[config.mk]
export PLATFORM = ihp-sg13g2
export DESIGN_NAME = f_fetch_pc
export DESIGN_NICKNAME = d
export VERILOG_FILES = /design/src/rtl/f_fetch_pc.sv
export SDC_FILE = /design/constraint.sdc
export NUM_CORES = 1
export LEC_CHECK = 0
export BUFFER_PORTS_ARGS = -buffer_cell sg13g2_buf_1
export CAP_MARGIN = 25
export CORE_MARGIN = 20
export CORE_UTILIZATION = 45
export CTS_CLUSTER_SIZE = 8
export DETAILED_ROUTE_END_ITERATION = 7
export PLACE_DENSITY = 0.74
export SYNTH_ARGS = -nofsm -noshare
export SYNTH_HDL_FRONTEND = slang
export SYNTH_SLANG_ARGS = --single-unit
[constraint.sdc]
create_clock -name clk -period 2.7 [get_ports clk]
set_input_delay 0.54 -clock clk [delete_from_list [all_inputs] [get_ports clk]]
set_output_delay 0.54 -clock clk [all_outputs]
set_load 0.05 [all_outputs]
[src/rtl/f_fetch_pc.sv]
// Fetch-stage PC, next-PC selection and F->D pipeline register.
// Branches and jumps resolve in D with one delay slot, so taken redirects never flush.
module f_fetch_pc #(
  parameter logic [31:0] RESET_PC = 32'h0000_3000,
  parameter logic [31:0] IM_BASE  = 32'h0000_3000,
  parameter logic [31:0] IM_TOP   = 32'h0000_6FFC
) (
  input  logic        clk,
  input  logic        reset,
  input  logic        stall,
  input  logic        flush,
  input  logic [1:0]  npc_op,
  input  logic        judge,
  input  logic [31:0] D_rsData,
  input  logic [31:0] F_instr,
  output logic [31:0] F_pc,
  output logic        F_adel,
  output logic [31:0] D_instr,
  output logic [31:0] D_pc,
  output logic [31:0] D_pc8
);

  typedef enum logic [1:0] {
    NPC_SEQ = 2'b00,
    NPC_BR  = 2'b01,
    NPC_J   = 2'b10,
    NPC_JR  = 2'b11
  } npc_op_e;

  logic [31:0] r_pc;
  logic [31:0] r_dinstr;
  logic [31:0] r_dpc;

  logic [31:0] w_pc4;
  logic [31:0] w_br_off;
  logic [31:0] w_npc;

  assign w_pc4    = r_pc + 32'd4;
  assign w_br_off = {{14{r_dinstr[15]}}, r_dinstr[15:0], 2'b00};

  // jr target passes through unaligned; F_adel reports it on the following fetch.
  always_comb begin
    w_npc = w_pc4;
    unique case (npc_op_e'(npc_op))
      NPC_SEQ: w_npc = w_pc4;
      NPC_BR:  w_npc = judge ? (r_dpc + 32'd4 + w_br_off) : w_pc4;
      NPC_J:   w_npc = {r_dpc[31:28], r_dinstr[25:0], 2'b00};
      NPC_JR:  w_npc = D_rsData;
      default: w_npc = w_pc4;
    endcase
  end

  // D_pc advances even on a flush so exception PCs stay traceable.
  always_ff @(posedge clk or posedge reset) begin
    if (reset) begin
      r_pc     <= RESET_PC;
      r_dinstr <= '0;
      r_dpc    <= RESET_PC;
    end else if (!stall) begin
      r_pc     <= w_npc;
      r_dinstr <= flush ? '0 : F_instr;
      r_dpc    <= r_pc;
    end
  end

  assign F_pc    = r_pc;
  assign F_adel  = (r_pc[1:0] != 2'b00) || (r_pc < IM_BASE) || (r_pc > IM_TOP);
  assign D_instr = r_dinstr;
  assign D_pc    = r_dpc;
  assign D_pc8   = r_dpc + 32'd8;

endmodule

==> flow_metrics.tcl <==
set metrics [dict create \
    outcome "finished with violations" \
    failed_checks "fanout limit" \
    drc 0 \
    cp-start-kind "flop" \
    power_frac_seq_pct 44.4 \
    wl_metal3_mm 17.4 \
    syn_inst 939 \
    end_kind "output pin" \
    critPathKind "reg2out" \
    clk_path_buf_depth 2 \
    r2r_setup_slack_ps 390 \
    vias_per_cell 6.43 \
    coreArea_sq_mm 0.0294 \
    fin_crit_ps 2610 \
    routed-wl-metal4_mm 1.65 \
    p_comb_share_pct 30.9 \
    hold_slack_ps 291 \
    die_h_um 213 \
    antenna_found_initial 0 \
    first_global_vias 7413 \
    grt_max_degree 17 \
    setup_slack_ps 94.0 \
    syn2layout_area_growth_pct 14.7 \
    final-setup-viol-count 0 \
    min_to "D_instr[30]" \
    synth_top_area_cell "dfrbpq_1" \
    syn-cell-area_sq_mm 0.0135 \
    drv.max_cap_violation_count 0 \
    path_clk_slew_ps 30 \
    postCtsHoldBufs 0 \
    fin_nets 1239 \
    fillers 1737 \
    whs_path_depth 2 \
    p_per_area_mw_per_mm2 346 \
    drt_iter0_drc 546 \
    finalHoldViolations 0 \
    totalWireLength_mm 35.1 \
    worstPathMaxFanout 4 \
    synth_seq_cells 96 \
    finClkSkew_ps 4.34 \
    slew_headroom_pct 78.8 \
    hold_path_class "reg2reg" \
    finalCritPeriodShare_pct 96.5 \
    worst_pin_slew_ps 532 \
    fp.dieW_um 213 \
    wl_per_cell_um 30.1 \
    postLayoutCoreUtil_pct 52.6 \
    drt-metal2-wl_mm 16.0 \
    die_area_sq_mm 0.0454 \
    insertion_delay_ps 300 \
    row_count 45 \
    r2r_end "F_pc[29]" \
    ys_types 37 \
    seq_area_frac_synth_pct 34.9 \
    antenna_cells 0 \
    synth_top_cells_by_area "dfrbpq_1 (35%), o21ai_1 (6.2%), mux2_1 (6.1%)" \
    worst_ep_required_time_ps 2160 \
    cts.sink_count 96 \
    avgSynthCellArea_sq_um 14.3 \
    p_sw_share_pct 33.0 \
    first_pass_iters 6 \
    globalplace.congestion 0.614 \
    yosys_warnings 1 \
    ir_worst_vdd_v 0.00892 \
    arrival_ps 2070 \
    drive_above_1_share_pct 3.95 \
    root_buffer "buf_8" \
    fanout_violations 1 \
    cts_tree "built" \
    hp-start "D_instr[30]" \
    reg2reg_from "D_pc[16]" \
    final_max_slew_viol_count 0 \
    switching_power_w 0.00177 \
    fin_setup_tns_ps 0 \
    max_freq_mhz 384 \
    synth_top_cell_area_share_pct 34.9 \
    portBuffers 199 \
    cts_max_level 4 \
    dp_hpwl_mm 28.8 \
    io_pins 200 \
    rr_worst_depth 11 \
    power.internal_w 0.00358 \
    grt_setup_unrepaired "true" \
    overflow 0 \
    pwr-share-clk_pct 24.7 \
    start_util_pct 45.8 \
    numCtsBuffers 17 \
    grt_use_total_pct 10.3 \
    ant_nets 0 \
    synth_nets 1010 \
    tap_cells 0 \
    vias 7501 \
    pre_cts_ws_ps 186 \
    p_total_w 0.00535 \
    grt_pass1_wl_mm 52.5 \
    power_leakage_nw 946 \
]
## kinds of logic after synthesis
kind of cell	after synthesis	synth area share, %
AO/OA/AOI/OAI	235	18.0
AND/OR/NAND/NOR	315	20.9
flip-flops	96	34.9
multiplexers	46	6.21
XOR/XNOR	76	8.19
buffers and inverters	171	11.7
## cell usage after synthesis
master	n
a21o_1	15
a21oi_1	45
a21oi_2	2
a221oi_1	24
a22oi_1	57
and2_1	21
and3_1	5
and4_1	3
and4_2	1
buf_1	55
buf_16	1
buf_2	12
buf_4	5
buf_8	23
dfrbpq_1	96
inv_1	75
mux2_1	45
mux2_2	1
nand2_1	90
nand2b_1	15
nand3_1	19
nand3b_1	6
nand4_1	15
nor2_1	63
nor2_2	1
nor2b_1	10
nor2b_2	1
nor3_1	25
nor3_2	4
nor4_1	15
nor4_2	4
o21ai_1	92
or2_1	9
or3_1	6
or4_1	2
xnor2_1	49
xor2_1	27
## metrics by stage
stage                     std cells  instance area [sq um]
after global routing           1166                  15400
final                          1166                  15400
after global placement         1140                  14600
after floorplan                 939                  13500
after CTS                      1161                  15400
after detailed placement       1140                  14600
## critical path: stages, from the launching register on
cell	delay, ps
dfrbpq_1	180
and4_2	200
nand3_1	130
nor2_2	80
nand3_1	90
buf_4	100
nor3_2	100
nor2b_2	150
nand3_1	150
nor3_2	180
nand4_1	150
xnor2_1	140
buf_8	120
## worst max path at each step
stage | startpoint | end | slack, ps | cells past startpoint
finish | D_pc[6] | D_pc8[31] | 90 | 12
global route | D_pc[6] | D_pc8[31] | -150 | 12
CTS | D_pc[6] | D_pc8[31] | 10 | 12
detailed placement | D_pc[6] | D_pc8[31] | 190 | 11
global placement | D_pc[6] | D_pc8[31] | 200 | 11
floorplan | D_pc[6] | D_pc8[31] | 0.5 | 13
## placed cells by master, fill, tap and decap left out, types with 2 or more instances in the layout
cell / n
nor2_1: 62
dfrbpq_1: 96
buf_2: 2
nand2_1: 89
nor4_1: 15
and4_1: 3
mux2_1: 45
a221oi_1: 24
and3_1: 5
nor3_2: 4
nor2b_1: 10
buf_8: 11
a21oi_1: 45
a22oi_1: 57
nand4_1: 15
nand2b_1: 15
buf_1: 293
a21o_1: 15
nor2_2: 2
or3_1: 6
nor4_2: 4
and2_1: 21
nand3b_1: 6
o21ai_1: 92
xor2_1: 27
a21oi_2: 2
nand3_1: 19
buf_16: 16
or2_1: 9
xnor2_1: 49
inv_1: 75
nor3_1: 25
or4_1: 2
## cell type report
class / count / area, sq um / share of cell area [%]
Clock buffer: 17 / 749 / 4.85
Inverter: 75 / 408 / 2.64
Multi-Input combinational cell: 672 / 7190 / 46.6
Sequential cell: 96 / 4700 / 30.4
Timing Repair Buffer: 306 / 2400 / 15.5
## state kept, by name, summed over array words and instances (netlist names)
name,cells
D_pc,32
D_instr,32
F_pc,32
## layer usage
metal,part of all wire (%),global-route usage (%),up-vias
Metal4,4.7,0.276,10
Metal1,-,-,3762
Metal5,0.26,0,-
Metal2,46,23.3,3444
Metal3,49,18.0,285
## repair_timing
| item | CTS | global route |
|---|---|---|
| setup endpoints to repair | 8 | 8 |
| gates resized for setup | 0 | 4 |
| pin swaps | 6 | 6 |
| setup buffers | 4 | 5 |
## power by group through the flow
stage	Sequential [W]	Clock (W)	Combinational [W]
finish	0.00238	0.00132	0.00165
global route	0.00240	0.00139	0.00177
CTS	0.00238	0.00134	0.00166
detailed placement	0.00239	0	0.00165
global placement	0.00238	0	0.00163
floorplan	0.00264	0	0.00106
Power figures use the tool's default switching activity.
